Note: the PDK is modified. The flow below ran on IHP SG13G2 with a modified .lib file, in which the cells' delays, pin capacitances and power were randomly rescaled. The results are therefore not those of the original IHP SG13G2. The other PDK files (.lef, .gds, wire RC) are unchanged.

==> config.mk <==
export PLATFORM = ihp-sg13g2
export DESIGN_NAME = regfile_demux
export DESIGN_NICKNAME = d
export VERILOG_FILES = /design/src/rtl/regfile_demux.sv
export SDC_FILE = /design/constraint.sdc
export NUM_CORES = 2
export LEC_CHECK = 0
export ABC_CLOCK_PERIOD_IN_PS = 19000
export BUFFER_PORTS_ARGS = -buffer_cell sg13g2_buf_2
export CORE_MARGIN = 25
export CORE_UTILIZATION = 56
export DETAILED_ROUTE_END_ITERATION = 6
export LIB_FILES = /design/modified/sg13g2_stdcell_typ_1p20V_25C.lib
export PLACE_DENSITY_LB_ADDON = 0.1
export SKIP_CTS_REPAIR_TIMING = 1
export SLEW_MARGIN = 10
export SYNTH_ARGS = -nofsm -noshare
export SYNTH_HDL_FRONTEND = slang
export SYNTH_SLANG_ARGS = --single-unit
==> constraint.sdc <==
create_clock -name CLK -period 19 [get_ports CLK]
set_clock_uncertainty 0.2 [all_clocks]
set_input_delay 1.9 -clock CLK [delete_from_list [all_inputs] [get_ports CLK]]
set_output_delay 1.9 -clock CLK [all_outputs]
set_load 0.02 [all_outputs]
==> src/rtl/regfile_demux.sv <==
// Register file with a one-hot write demultiplexer, two combinational read
// ports and write-first bypass from the WB write port to the ID read ports.

module regfile_demux_reg #(
    parameter int WIDTH = 32
) (
    input  logic             clk,
    input  logic             rst,
    input  logic             en,
    input  logic [WIDTH-1:0] d,
    output logic [WIDTH-1:0] q
);
    always_ff @(posedge clk or posedge rst) begin
        if (rst)     q <= '0;
        else if (en) q <= d;
    end
endmodule

module regfile_demux #(
    parameter int WIDTH     = 32,
    parameter int ADDR_BITS = 5,
    parameter int ZERO_REG  = 1
) (
    input  logic                    CLK,
    input  logic                    RST,
    input  logic                    WE,
    input  logic [ADDR_BITS-1:0]    WADDR,
    input  logic [WIDTH-1:0]        WDATA,
    input  logic [ADDR_BITS-1:0]    RADDR_A,
    input  logic [ADDR_BITS-1:0]    RADDR_B,
    output logic [WIDTH-1:0]        RDATA_A,
    output logic [WIDTH-1:0]        RDATA_B,
    output logic [2**ADDR_BITS-1:0] WR_ONEHOT
);
    localparam int NREGS = 2**ADDR_BITS;

    logic [NREGS-1:0]            en;
    logic [NREGS-1:0][WIDTH-1:0] regs;
    logic                        wr_live;
    logic                        byp_a;
    logic                        byp_b;

    // With ZERO_REG set, slot 0 has no storage and its enable is tied off.
    for (genvar i = 0; i < NREGS; i++) begin : g_reg
        if (ZERO_REG != 0 && i == 0) begin : g_zero
            assign en[i]   = 1'b0;
            assign regs[i] = '0;
        end else begin : g_flop
            assign en[i] = WE && (WADDR == ADDR_BITS'(i));
            regfile_demux_reg #(.WIDTH(WIDTH)) u_reg (
                .clk (CLK),
                .rst (RST),
                .en  (en[i]),
                .d   (WDATA),
                .q   (regs[i])
            );
        end
    end

    always_ff @(posedge CLK or posedge RST) begin
        if (RST) WR_ONEHOT <= '0;
        else     WR_ONEHOT <= en;
    end

    // WE gates every bypass term, so X on WADDR/WDATA is harmless while idle.
    assign wr_live = WE && ((ZERO_REG == 0) || (WADDR != '0));
    assign byp_a   = wr_live && (WADDR == RADDR_A);
    assign byp_b   = wr_live && (WADDR == RADDR_B);

    always_comb begin
        RDATA_A = regs[RADDR_A];
        if (byp_a) RDATA_A = WDATA;
        if (RST)   RDATA_A = '0;
    end

    always_comb begin
        RDATA_B = regs[RADDR_B];
        if (byp_b) RDATA_B = WDATA;
        if (RST)   RDATA_B = '0;
    end
endmodule
==> ihp-sg13g2_excerpts/config.mk <==
# From ihp-sg13g2/config.mk (excerpt)
# A value set with ?= is a default, which the design's own settings replace.
export DONT_USE_CELLS += \
sg13g2_lgcp_1 \
sg13g2_sighold \
sg13g2_slgcp_1 \
sg13g2_dfrbp_2
export IO_PLACER_V ?= Metal2
export IO_PLACER_H ?= Metal3
export MIN_ROUTING_LAYER    ?= Metal2
export MAX_ROUTING_LAYER    ?= Metal5
==> ihp-sg13g2_excerpts/tech.lef <==
# From ihp-sg13g2/lef/sg13g2_tech.lef (excerpt)
LAYER Metal1
  TYPE ROUTING ;
  DIRECTION HORIZONTAL ;
  PITCH 0.42 ;
  WIDTH 0.16 ;
END Metal1
LAYER Metal2
  TYPE ROUTING ;
  DIRECTION VERTICAL ;
  PITCH 0.48 ;
  WIDTH 0.20 ;
END Metal2
LAYER Metal3
  TYPE ROUTING ;
  DIRECTION HORIZONTAL ;
  PITCH 0.42 ;
  WIDTH 0.20 ;
END Metal3
LAYER Metal4
  TYPE ROUTING ;
  DIRECTION VERTICAL ;
  PITCH 0.48 ;
  WIDTH 0.20 ;
END Metal4
LAYER Metal5
  TYPE ROUTING ;
  DIRECTION HORIZONTAL ;
  PITCH 0.42 ;
  WIDTH 0.20 ;
END Metal5
# From ihp-sg13g2/lef/sg13g2_stdcell.lef (excerpt)
SITE CoreSite
  CLASS CORE ;
  SIZE 0.48 BY 3.78 ;
END CoreSite
==> ihp-sg13g2_excerpts/setRC.tcl <==
# From ihp-sg13g2/setRC.tcl (excerpt)
# kohm/um and pF/um, for estimates until the routed wires are extracted.
set_layer_rc -layer Metal2 -resistance 2.53519E-03 -capacitance 1.69121E-04
set_layer_rc -layer Metal3 -resistance 1.54329E-03 -capacitance 1.82832E-04
set_layer_rc -layer Metal4 -resistance 6.31424E-04 -capacitance 1.66454E-04
set_layer_rc -layer Metal5 -resistance 6.84051E-04 -capacitance 8.57431E-05
set_wire_rc -signal -resistance 2.07259E-03 -capacitance 1.73072E-04
set_wire_rc -clock -resistance 2.48603E-03 -capacitance 1.44812E-04
==> ihp-sg13g2_excerpts/modified/cells.lib <==
/* modified .lib: these are not the original PDK's values */
/* An excerpt, not the whole library; the values are the modified ones that the flow read. It holds,
   for a selection of cell families, the type with the most instances after synthesis. Some cells of
   the worst setup path after layout are included. Delay tables are given for some arcs of that
   path, cut to the rows and columns near its slews and loads. Of an arc's conditions, only those
   that set its delay on the path are kept. The other tables are samples, cut to their first index
   points. Everything else is left out. */
/* /design/modified/sg13g2_stdcell_typ_1p20V_25C.lib (modified) */
library (sg13g2_stdcell_typ_1p20V_25C) {
  delay_model : table_lookup;
  capacitive_load_unit (1,pf);
  leakage_power_unit : "1pW";
  time_unit : "1ns";
  voltage_unit : "1V";
  input_threshold_pct_fall : 50;
  input_threshold_pct_rise : 50;
  nom_voltage : 1.2;
  output_threshold_pct_fall : 50;
  output_threshold_pct_rise : 50;
  slew_lower_threshold_pct_fall : 20;
  slew_lower_threshold_pct_rise : 20;
  slew_upper_threshold_pct_fall : 80;
  slew_upper_threshold_pct_rise : 80;
  power_lut_template (POWER_7x7ds1) {
    variable_1 : input_transition_time;
    variable_2 : total_output_net_capacitance;
  }
  lu_table_template (TIMING_DELAY_7x7ds1) {
    variable_1 : input_net_transition;
    variable_2 : total_output_net_capacitance;
  }
  power_lut_template (passive_POWER_7x1ds1) {
    variable_1 : input_transition_time;
  }
  cell (sg13g2_a21oi_1) {
    area : 9.072;
    cell_leakage_power : 218.651;
    pin (Y) {
      direction : "output";
      function : "!((A1*A2)+B1)";
    }
    pin (A1) {
      direction : "input";
      capacitance : 0.00298378;
    }
    pin (A2) {
      direction : "input";
      capacitance : 0.003019;
    }
    pin (B1) {
      direction : "input";
      capacitance : 0.00284951;
    }
  }
  cell (sg13g2_a22oi_1) {
    area : 10.8486;
    pin (Y) {
      direction : "output";
      function : "!((A1*A2)+(B1*B2))";
      timing () {
        related_pin : "A2";
        timing_sense : negative_unate;
        timing_type : combinational;
        when : "(A1 * B1)";
        cell_fall (TIMING_DELAY_7x7ds1) {
          index_1 ("0.0186, 0.0966");
          index_2 ("0.001, 0.0234, 0.039");
          values ( \
            "0.0241912, 0.071676, 0.103778", \
            "0.0392856, 0.090342, 0.122645" \
          );
        }
      }
    }
    pin (A1) {
      direction : "input";
      capacitance : 0.00307257;
    }
    pin (A2) {
      direction : "input";
      capacitance : 0.00306473;
    }
    pin (B1) {
      direction : "input";
      capacitance : 0.00300749;
    }
    pin (B2) {
      direction : "input";
      capacitance : 0.00298524;
    }
  }
  cell (sg13g2_and2_1) {
    area : 9.072;
    cell_leakage_power : 196.782;
    pin (X) {
      direction : "output";
      function : "(A*B)";
      timing () {
        related_pin : "A";
        timing_sense : positive_unate;
        timing_type : combinational;
        cell_rise (TIMING_DELAY_7x7ds1) {
          index_1 ("0.0186, 0.0966, 0.174");
          index_2 ("0.001, 0.0234, 0.039");
          values ( \
            "0.0364636, 0.0742951, 0.0983318", \
            "0.054168, 0.0925348, 0.11653", \
            "0.065786, 0.104607, 0.128726" \
          );
        }
      }
    }
    pin (A) {
      direction : "input";
      capacitance : 0.00312735;
    }
    pin (B) {
      direction : "input";
      capacitance : 0.00311943;
    }
  }
  cell (sg13g2_buf_1) {
    area : 7.2576;
    pin (X) {
      direction : "output";
      function : "A";
      timing () {
        related_pin : "A";
        timing_sense : positive_unate;
        timing_type : combinational;
        cell_rise (TIMING_DELAY_7x7ds1) {
          index_1 ("0.0966, 0.174, 0.3294");
          index_2 ("0.0234, 0.039, 0.0648, 0.108");
          values ( \
            "0.126844, 0.163944, 0.224986, 0.32727", \
            "0.145162, 0.182192, 0.243337, 0.345484", \
            "0.172298, 0.209258, 0.270127, 0.372155" \
          );
        }
      }
    }
    pin (A) {
      direction : "input";
      capacitance : 0.00233129;
    }
  }
  cell (sg13g2_buf_2) {
    area : 9.072;
    pin (X) {
      direction : "output";
      function : "A";
      timing () {
        related_pin : "A";
        timing_sense : positive_unate;
        timing_type : combinational;
        cell_fall (TIMING_DELAY_7x7ds1) {
          index_1 ("0.0186, 0.0966");
          index_2 ("0.001, 0.0468");
          values ( \
            "0.0518905, 0.104183", \
            "0.0827294, 0.136127" \
          );
        }
      }
    }
    pin (A) {
      direction : "input";
      capacitance : 0.00269784;
    }
  }
  cell (sg13g2_buf_8) {
    area : 23.5872;
    cell_leakage_power : 1025.18;
    pin (X) {
      direction : "output";
      function : "A";
      internal_power () {
        related_pin : "A";
        rise_power (POWER_7x7ds1) {
          index_1 ("0.0186, 0.0966, 0.174");
          index_2 ("0.001, 0.1872");
          values ( \
            "0.0287867, 0.032079", \
            "0.0282196, 0.0304978", \
            "0.028574, 0.030021" \
          );
        }
      }
    }
    pin (A) {
      direction : "input";
      capacitance : 0.00882275;
    }
  }
  cell (sg13g2_dfrbpq_1) {
    area : 48.9888;
    cell_leakage_power : 1000.61;
    pin (Q) {
      direction : "output";
      function : "IQ";
      timing () {
        related_pin : "CLK";
        timing_sense : non_unate;
        timing_type : rising_edge;
        cell_rise (TIMING_DELAY_7x7ds1) {
          index_1 ("0.0186, 0.0966, 0.174");
          index_2 ("0.001, 0.0234, 0.039");
          values ( \
            "0.114108, 0.161736, 0.193357", \
            "0.141535, 0.189582, 0.221288", \
            "0.160273, 0.208232, 0.23993" \
          );
        }
      }
    }
    pin (CLK) {
      direction : "input";
      capacitance : 0.00318513;
      internal_power () {
        rise_power (passive_POWER_7x1ds1) {
          index_1 ("0.0186, 0.0966, 0.174");
          values ( \
            "0.0145818, 0.0140719, 0.0141067" \
          );
        }
      }
    }
    pin (D) {
      direction : "input";
      capacitance : 0.00163256;
    }
    pin (RESET_B) {
      direction : "input";
      capacitance : 0.00584966;
    }
    ff (IQ,IQN) {
      clear : "RESET_B'";
      clocked_on : "CLK";
      next_state : "D";
    }
  }
  cell (sg13g2_inv_1) {
    area : 5.4432;
    cell_leakage_power : 85.0543;
    pin (Y) {
      direction : "output";
      function : "!(A)";
      timing () {
        related_pin : "A";
        timing_sense : negative_unate;
        timing_type : combinational;
        cell_rise (TIMING_DELAY_7x7ds1) {
          index_1 ("0.0186, 0.0966, 0.174");
          index_2 ("0.001, 0.0234");
          values ( \
            "0.0108993, 0.0449954", \
            "0.0211117, 0.0675109", \
            "0.0262134, 0.0853459" \
          );
        }
      }
    }
    pin (A) {
      direction : "input";
      capacitance : 0.00272408;
    }
  }
  cell (sg13g2_mux2_1) {
    area : 18.144;
    cell_leakage_power : 482.824;
    pin (X) {
      direction : "output";
      function : "(!S*A0)+(S*A1)";
      timing () {
        related_pin : "A0";
        timing_sense : positive_unate;
        timing_type : combinational;
        cell_fall (TIMING_DELAY_7x7ds1) {
          index_1 ("0.0186, 0.0966");
          index_2 ("0.001, 0.0234");
          values ( \
            "0.0884387, 0.156171", \
            "0.117193, 0.185917" \
          );
        }
      }
      internal_power () {
        related_pin : "S";
        rise_power (POWER_7x7ds1) {
          index_1 ("0.0186, 0.0966, 0.174");
          index_2 ("0.001, 0.0234");
          values ( \
            "0.00853216, 0.00888993", \
            "0.0084463, 0.00878593", \
            "0.00841698, 0.00869005" \
          );
        }
      }
    }
    pin (A0) {
      direction : "input";
      capacitance : 0.00375374;
    }
    pin (A1) {
      direction : "input";
      capacitance : 0.00389422;
    }
    pin (S) {
      direction : "input";
      capacitance : 0.00681792;
    }
  }
  cell (sg13g2_nand2_1) {
    area : 7.2576;
    cell_leakage_power : 157.616;
    pin (Y) {
      direction : "output";
      function : "!(A*B)";
      timing () {
        related_pin : "B";
        timing_sense : negative_unate;
        timing_type : combinational;
        cell_rise (TIMING_DELAY_7x7ds1) {
          index_1 ("0.0186, 0.0966");
          index_2 ("0.001, 0.0234");
          values ( \
            "0.0145635, 0.0496304", \
            "0.0287301, 0.0734102" \
          );
        }
      }
    }
    pin (A) {
      direction : "input";
      capacitance : 0.0031168;
    }
    pin (B) {
      direction : "input";
      capacitance : 0.00321637;
    }
  }
  cell (sg13g2_nor2b_1) {
    area : 9.072;
    cell_leakage_power : 165.428;
    pin (Y) {
      direction : "output";
      function : "!(A+!B_N)";
      timing () {
        related_pin : "A";
        timing_sense : negative_unate;
        timing_type : combinational;
        cell_rise (TIMING_DELAY_7x7ds1) {
          index_1 ("0.0186, 0.0966");
          index_2 ("0.001, 0.0234, 0.039");
          values ( \
            "0.0293173, 0.139513, 0.214352", \
            "0.0483509, 0.168789, 0.243724" \
          );
        }
      }
    }
    pin (A) {
      direction : "input";
      capacitance : 0.00266037;
    }
    pin (B_N) {
      direction : "input";
      capacitance : 0.002062;
    }
  }
  cell (sg13g2_o21ai_1) {
    area : 9.072;
    cell_leakage_power : 316.6;
    pin (Y) {
      direction : "output";
      function : "!((A1+A2)*B1)";
      timing () {
        related_pin : "A1";
        timing_sense : negative_unate;
        timing_type : combinational;
        cell_rise (TIMING_DELAY_7x7ds1) {
          index_1 ("0.0186, 0.0966, 0.174");
          index_2 ("0.001, 0.0234");
          values ( \
            "0.0387681, 0.129704", \
            "0.055302, 0.148499", \
            "0.0660527, 0.164584" \
          );
        }
      }
    }
    pin (A1) {
      direction : "input";
      capacitance : 0.00333783;
    }
    pin (A2) {
      direction : "input";
      capacitance : 0.00330719;
    }
    pin (B1) {
      direction : "input";
      capacitance : 0.00317753;
    }
  }
  cell (sg13g2_or3_1) {
    area : 12.7008;
    cell_leakage_power : 169.473;
    pin (X) {
      direction : "output";
      function : "(A+B+C)";
      timing () {
        related_pin : "A";
        timing_sense : positive_unate;
        timing_type : combinational;
        cell_rise (TIMING_DELAY_7x7ds1) {
          index_1 ("0.0186, 0.0966, 0.174");
          index_2 ("0.001, 0.0234");
          values ( \
            "0.0522907, 0.10708", \
            "0.085408, 0.140516", \
            "0.107924, 0.163916" \
          );
        }
      }
    }
    pin (A) {
      direction : "input";
      capacitance : 0.00311308;
    }
    pin (B) {
      direction : "input";
      capacitance : 0.00303316;
    }
    pin (C) {
      direction : "input";
      capacitance : 0.0028837;
    }
  }
  cell (sg13g2_tielo) {
    area : 7.2576;
    cell_leakage_power : 120.902;
    pin (L_LO) {
      direction : "output";
      function : "0";
    }
  }
  cell (sg13g2_xor2_1) {
    area : 14.5152;
    cell_leakage_power : 308.644;
    pin (X) {
      direction : "output";
      function : "(A^B)";
      timing () {
        related_pin : "A";
        timing_sense : non_unate;
        timing_type : combinational;
        cell_rise (TIMING_DELAY_7x7ds1) {
          index_1 ("0.0186, 0.0966, 0.174");
          index_2 ("0.001, 0.0234, 0.039");
          values ( \
            "0.0352357, 0.1144, 0.16862", \
            "0.0524038, 0.13426, 0.188656", \
            "0.06291, 0.150978, 0.205829" \
          );
        }
      }
    }
    pin (A) {
      direction : "input";
      capacitance : 0.0052282;
    }
    pin (B) {
      direction : "input";
      capacitance : 0.00467341;
    }
  }
}
Results with the modified .lib:
# Cells and area after synthesis, for the excerpt's cell types
# synth_cells_by_type
lib_cell,count,area_um2
mux2_1,1156,20974.5
dfrbpq_1,1023,50115.5
buf_8,190,4481.6
a21oi_1,147,1333.6
buf_1,146,1059.6
o21ai_1,89,807.4
nor2b_1,82,743.9
nand2_1,76,551.6
inv_1,33,179.6
buf_2,31,281.2
a22oi_1,30,325.5
or3_1,27,342.9
and2_1,20,181.4
xor2_1,9,130.6
tielo,1,7.3
types not in the excerpt (23),917,24684.9
total,3977,106201.1

# Cell delays on the worst setup path of the routed design
# Extracted parasitics: loads include the wires, and delays are computed at the effective capacitance, not at the whole load.
# layout_launch
kind,input to output
port_arrival_ns,1.9000
# layout_arcs
lib_cell,arc,edges,wire_delay_in_ns,in_slew_ns,load_cap_pF,arc_delay_ns,t_out_ns
buf_2,A to X,rise to rise,0.0003,0.0006,0.0872,0.1441,2.0444
buf_1,A to X,rise to rise,0.0014,0.1560,0.0659,0.2409,2.2867
buf_1,A to X,rise to rise,0.0003,0.2314,0.0803,0.2867,2.5737
buf_1,A to X,rise to rise,0.0062,0.2800,0.0654,0.2605,2.8404
buf_1,A to X,rise to rise,0.0033,0.2301,0.0493,0.2158,3.0594
buf_1,A to X,rise to rise,0.0012,0.1753,0.0608,0.2335,3.2941
buf_1,A to X,rise to rise,0.0006,0.2140,0.0883,0.3041,3.5988
buf_1,A to X,rise to rise,0.0010,0.3080,0.0865,0.3164,3.9161
buf_1,A to X,rise to rise,0.0027,0.3021,0.0898,0.3228,4.2416
mux4_1,S0 to X,rise to fall,0.0029,0.3133,0.0077,0.2885,4.5329
mux2_1,A0 to X,fall to fall,0.0001,0.0509,0.0047,0.1117,4.6447
a21oi_1,A2 to Y,fall to rise,0.0000,0.0361,0.0042,0.0401,4.6848
a22oi_1,A2 to Y,rise to fall,0.0000,0.0374,0.0074,0.0416,4.7265
nand2_1,B to Y,fall to rise,0.0001,0.0349,0.0206,0.0497,4.7762
a21oi_1,A2 to Y,rise to fall,0.0007,0.0719,0.0227,0.0800,4.8569
buf_2,A to X,fall to fall,0.0006,0.0812,0.0265,0.1059,4.9635
# layout_path_end
arrival_time_ns,4.9641
required_ns,16.9000
setup_slack_ns,11.9359

Results with the modified .lib:
==> metrics <==
Synth cell types 38; max-fanout violation count 1; die height 485 µm; Die Span X 485 µm; critical path class in -> out; remaining antenna violation count 0; Max rail drop VDD between 1000 and 1500 µV; max incr delay on CP approximately 0.32 ns; slowest cell on the critical path buf_1; Total Power between 0.007 and 0.008 W; failing checks max-fanout violations; setup TNS 0 ns; area of the multi-input gates about 46,000 µm²; Power Density ~67 nW/µm²; Yosys warning count 1; Synth area leader dfrbpq_1; WL/cell about 57 µm; Clock Path Buffers 4; #FFs+latches synth approximately 1,000; Final Max Tran Viols 0; initial cell density of the core 56.7%; top cells by area, synth dfrbpq_1 (47%), mux2_1 (20%), mux4_1 (16%); 1st-iter DRT viols roughly 2,800; vias per inst about 8.4; synth cell count leaders mux2_1 (1,156), dfrbpq_1 (1,023), mux4_1 (453); CTS root buffer buf_16; max-cap viol count 0; Period minus WS final just over 7 ns; TritonCTS Sinks slightly above 1,000; crit-path cells buf_2 -> buf_1 -> buf_1 -> buf_1 -> buf_1 -> buf_1 -> buf_1 -> buf_1 -> buf_1 -> mux4_1 -> mux2_1 -> a21oi_1 -> a22oi_1 -> nand2_1 -> a21oi_1 -> buf_2; largest net degree at the start of global routing 17; sequential cell area approximately 50,000 µm²; Seq/Total Area, Yosys about 47%; CTS Buf Count approximately 180; # rows between 100 and 150; crit share post-route between 30% and 40%; Tightest Pin Transition ~1.3 ns; f_max between 100 and 150 MHz; H-tree depth reported by CTS 5; Internal Power about 0.0061 W; Cells after Synth 3,977; crit path buf inv count 10; hold crit path type reg -> reg; clock power share about a quarter; Worst setup EP type output pin; area of the mapped netlist 106,000 µm²; layout cell share with drive strength beyond 1 7.88%; Slew headroom 47.3%; Tapcells 0; CP Launch Type input pin; DP HPWL between 150,000 and 200,000 µm; Net Sw Frac ~18%; WP data required approximately 17 ns; Worst EP arrival between 4 and 5 ns; clk slew on worst S/H paths roughly 0.020 ns; Fillers between 8,000 and 9,000; Sequential Power Share 64.7%; CP Max Fanout 8; most frequent cell on the critical path buf_1; Setup-failing EPs final 0; Final Wtd Congestion around 0.56; Ports 146; final net count between 4,000 and 5,000; core area roughly 190,000 µm²; RSZ-0062 raised after global routing no; hold slack ~0.061 ns; status complete, but fails checks; full die area between 200,000 and 250,000 µm²; Psw approximately 0.0013 W; most frequent cell after synthesis mux2_1; initial antenna violation count 2; final core occ between 50% and 60%; drt pass-1 iters 5; first-pass GRT wire length about 370,000 µm; Hold Violations, Final 0; Top FF cell, synth dfrbpq_1; insertion delay to the later sink of the worst-skew pair about 0.35 ns; CTS tree built; Layout area overhead 4.88%; total grt overflow 0; family with the most delay on the worst path buffers and inverters; Gate power share roughly 11%; Tot GR Track Use between 10 and 15%; DR vias about 38,000; Routed Wire Length between 200,000 and 300,000 µm; Post-Syn Area per Cell approximately 27 µm²; # port buffers around 140; vias in the first global route roughly 40,000; Residual DRC 0; Synth top area share a little under half; leak pwr 11,400 nW; syn nets approximately 4,000
[power by group through the flow]
stage	Sequential, W	Clock (W)	Combinational, W
finish	0.00481	0.00180	0.000826
global route	0.00484	0.00186	0.000879
CTS	0.00480	0.00178	0.000819
detailed placement	0.00483	0	0.000812
global placement	0.00480	0	0.000798
floorplan	0.00487	0	0.000674
[layout make-up]
type	count	share of cell area (%)
Inverter	35	0.174
Multi-Input combinational cell	2420	41.5
Sequential cell	1023	45.0
Antenna cell	1	0.00489
Timing Repair Buffer	897	6.08
Clock buffer	178	7.22
Tie cell	1	0.00652
[per-stage QoR]
step | setup WS (ns) | area (µm²) | instances
2_1_floorplan | 7.10 | 106000 | 3977
3_3_place_gp | 12.08 | 103000 | 4376
3_5_place_dp | 12.00 | 103000 | 4376
4_1_cts | 11.98 | 111000 | 4554
5_1_grt | 11.79 | 111000 | 4555
6_report | 11.94 | 111000 | 4555
[path summary, 6_finish.rpt]
| path | from | endpoint | slack [ns] | cells after the start |
|---|---|---|---|---|
| max | RADDR_B[2] | RDATA_B[8] | 11.94 | 16 |
| min | g_reg[1].g_flop.u_reg.q[19] | g_reg[1].g_flop.u_reg.q[19] | 0.06 | 1 |
| max reg2reg | g_reg[8].g_flop.u_reg.q[12] | g_reg[8].g_flop.u_reg.q[12] | 18.43 | 1 |
| min reg2reg | g_reg[1].g_flop.u_reg.q[19] | g_reg[1].g_flop.u_reg.q[19] | 0.06 | 1 |
| max in group asynchronous | RST | g_reg[24].g_flop.u_reg.q[2] | 14.63 | 12 |
| min in group asynchronous | RST | g_reg[1].g_flop.u_reg.q[11] | 2.03 | 3 |
[metal layers]
| metal | vias up | wire length, µm | track usage [%] | part of all wire, % |
|---|---|---|---|---|
| Metal4 | 69 | 11000 | 0.722 | 4.2 |
| Metal2 | 19328 | 126000 | 32.0 | 48 |
| Metal5 | - | 910 | 0.0501 | 0.35 |
| Metal1 | 17470 | - | - | - |
| Metal3 | 1283 | 123000 | 23.6 | 47 |
[flip-flops by register name (all words and copies together), names as in the netlist]
register and cells:
WR_ONEHOT 31, g.g_flop.u_reg.q 992
[placed cells by master, fill, tap and decap left out, drive strengths merged, types with 3 or more instances in the layout]
cell type  Yosys  layout
mux4         453     453
mux2        1156    1156
nand4          7       7
dfrbpq      1023    1023
and2          20      20
inv           35      35
a22oi         30      30
nand3         44      44
and3           6       6
or3           27      27
and4           3       3
a21oi        148     148
xor2           9       9
or2           14      14
o21ai         89      89
nand2         77      77
nor2          69      69
nor4          13      13
nor3          30      30
nor2b         92      92
buf          498    1075
a221oi        87      87
nand2b        44      44
[kinds of logic (layout without fill, tap and decap cells)]
family / after synthesis / after routing / synth area share [%]
mux: 1609 / 1609 / 36.0
other cells: 1 / 2 / 0.00683
compound gates: 355 / 355 / 3.54
buf+inv: 533 / 1110 / 9.26
flops: 1023 / 1023 / 47.2
simple gates: 446 / 446 / 3.87
xor+xnor: 10 / 10 / 0.137
Power figures use the tool's default switching activity.
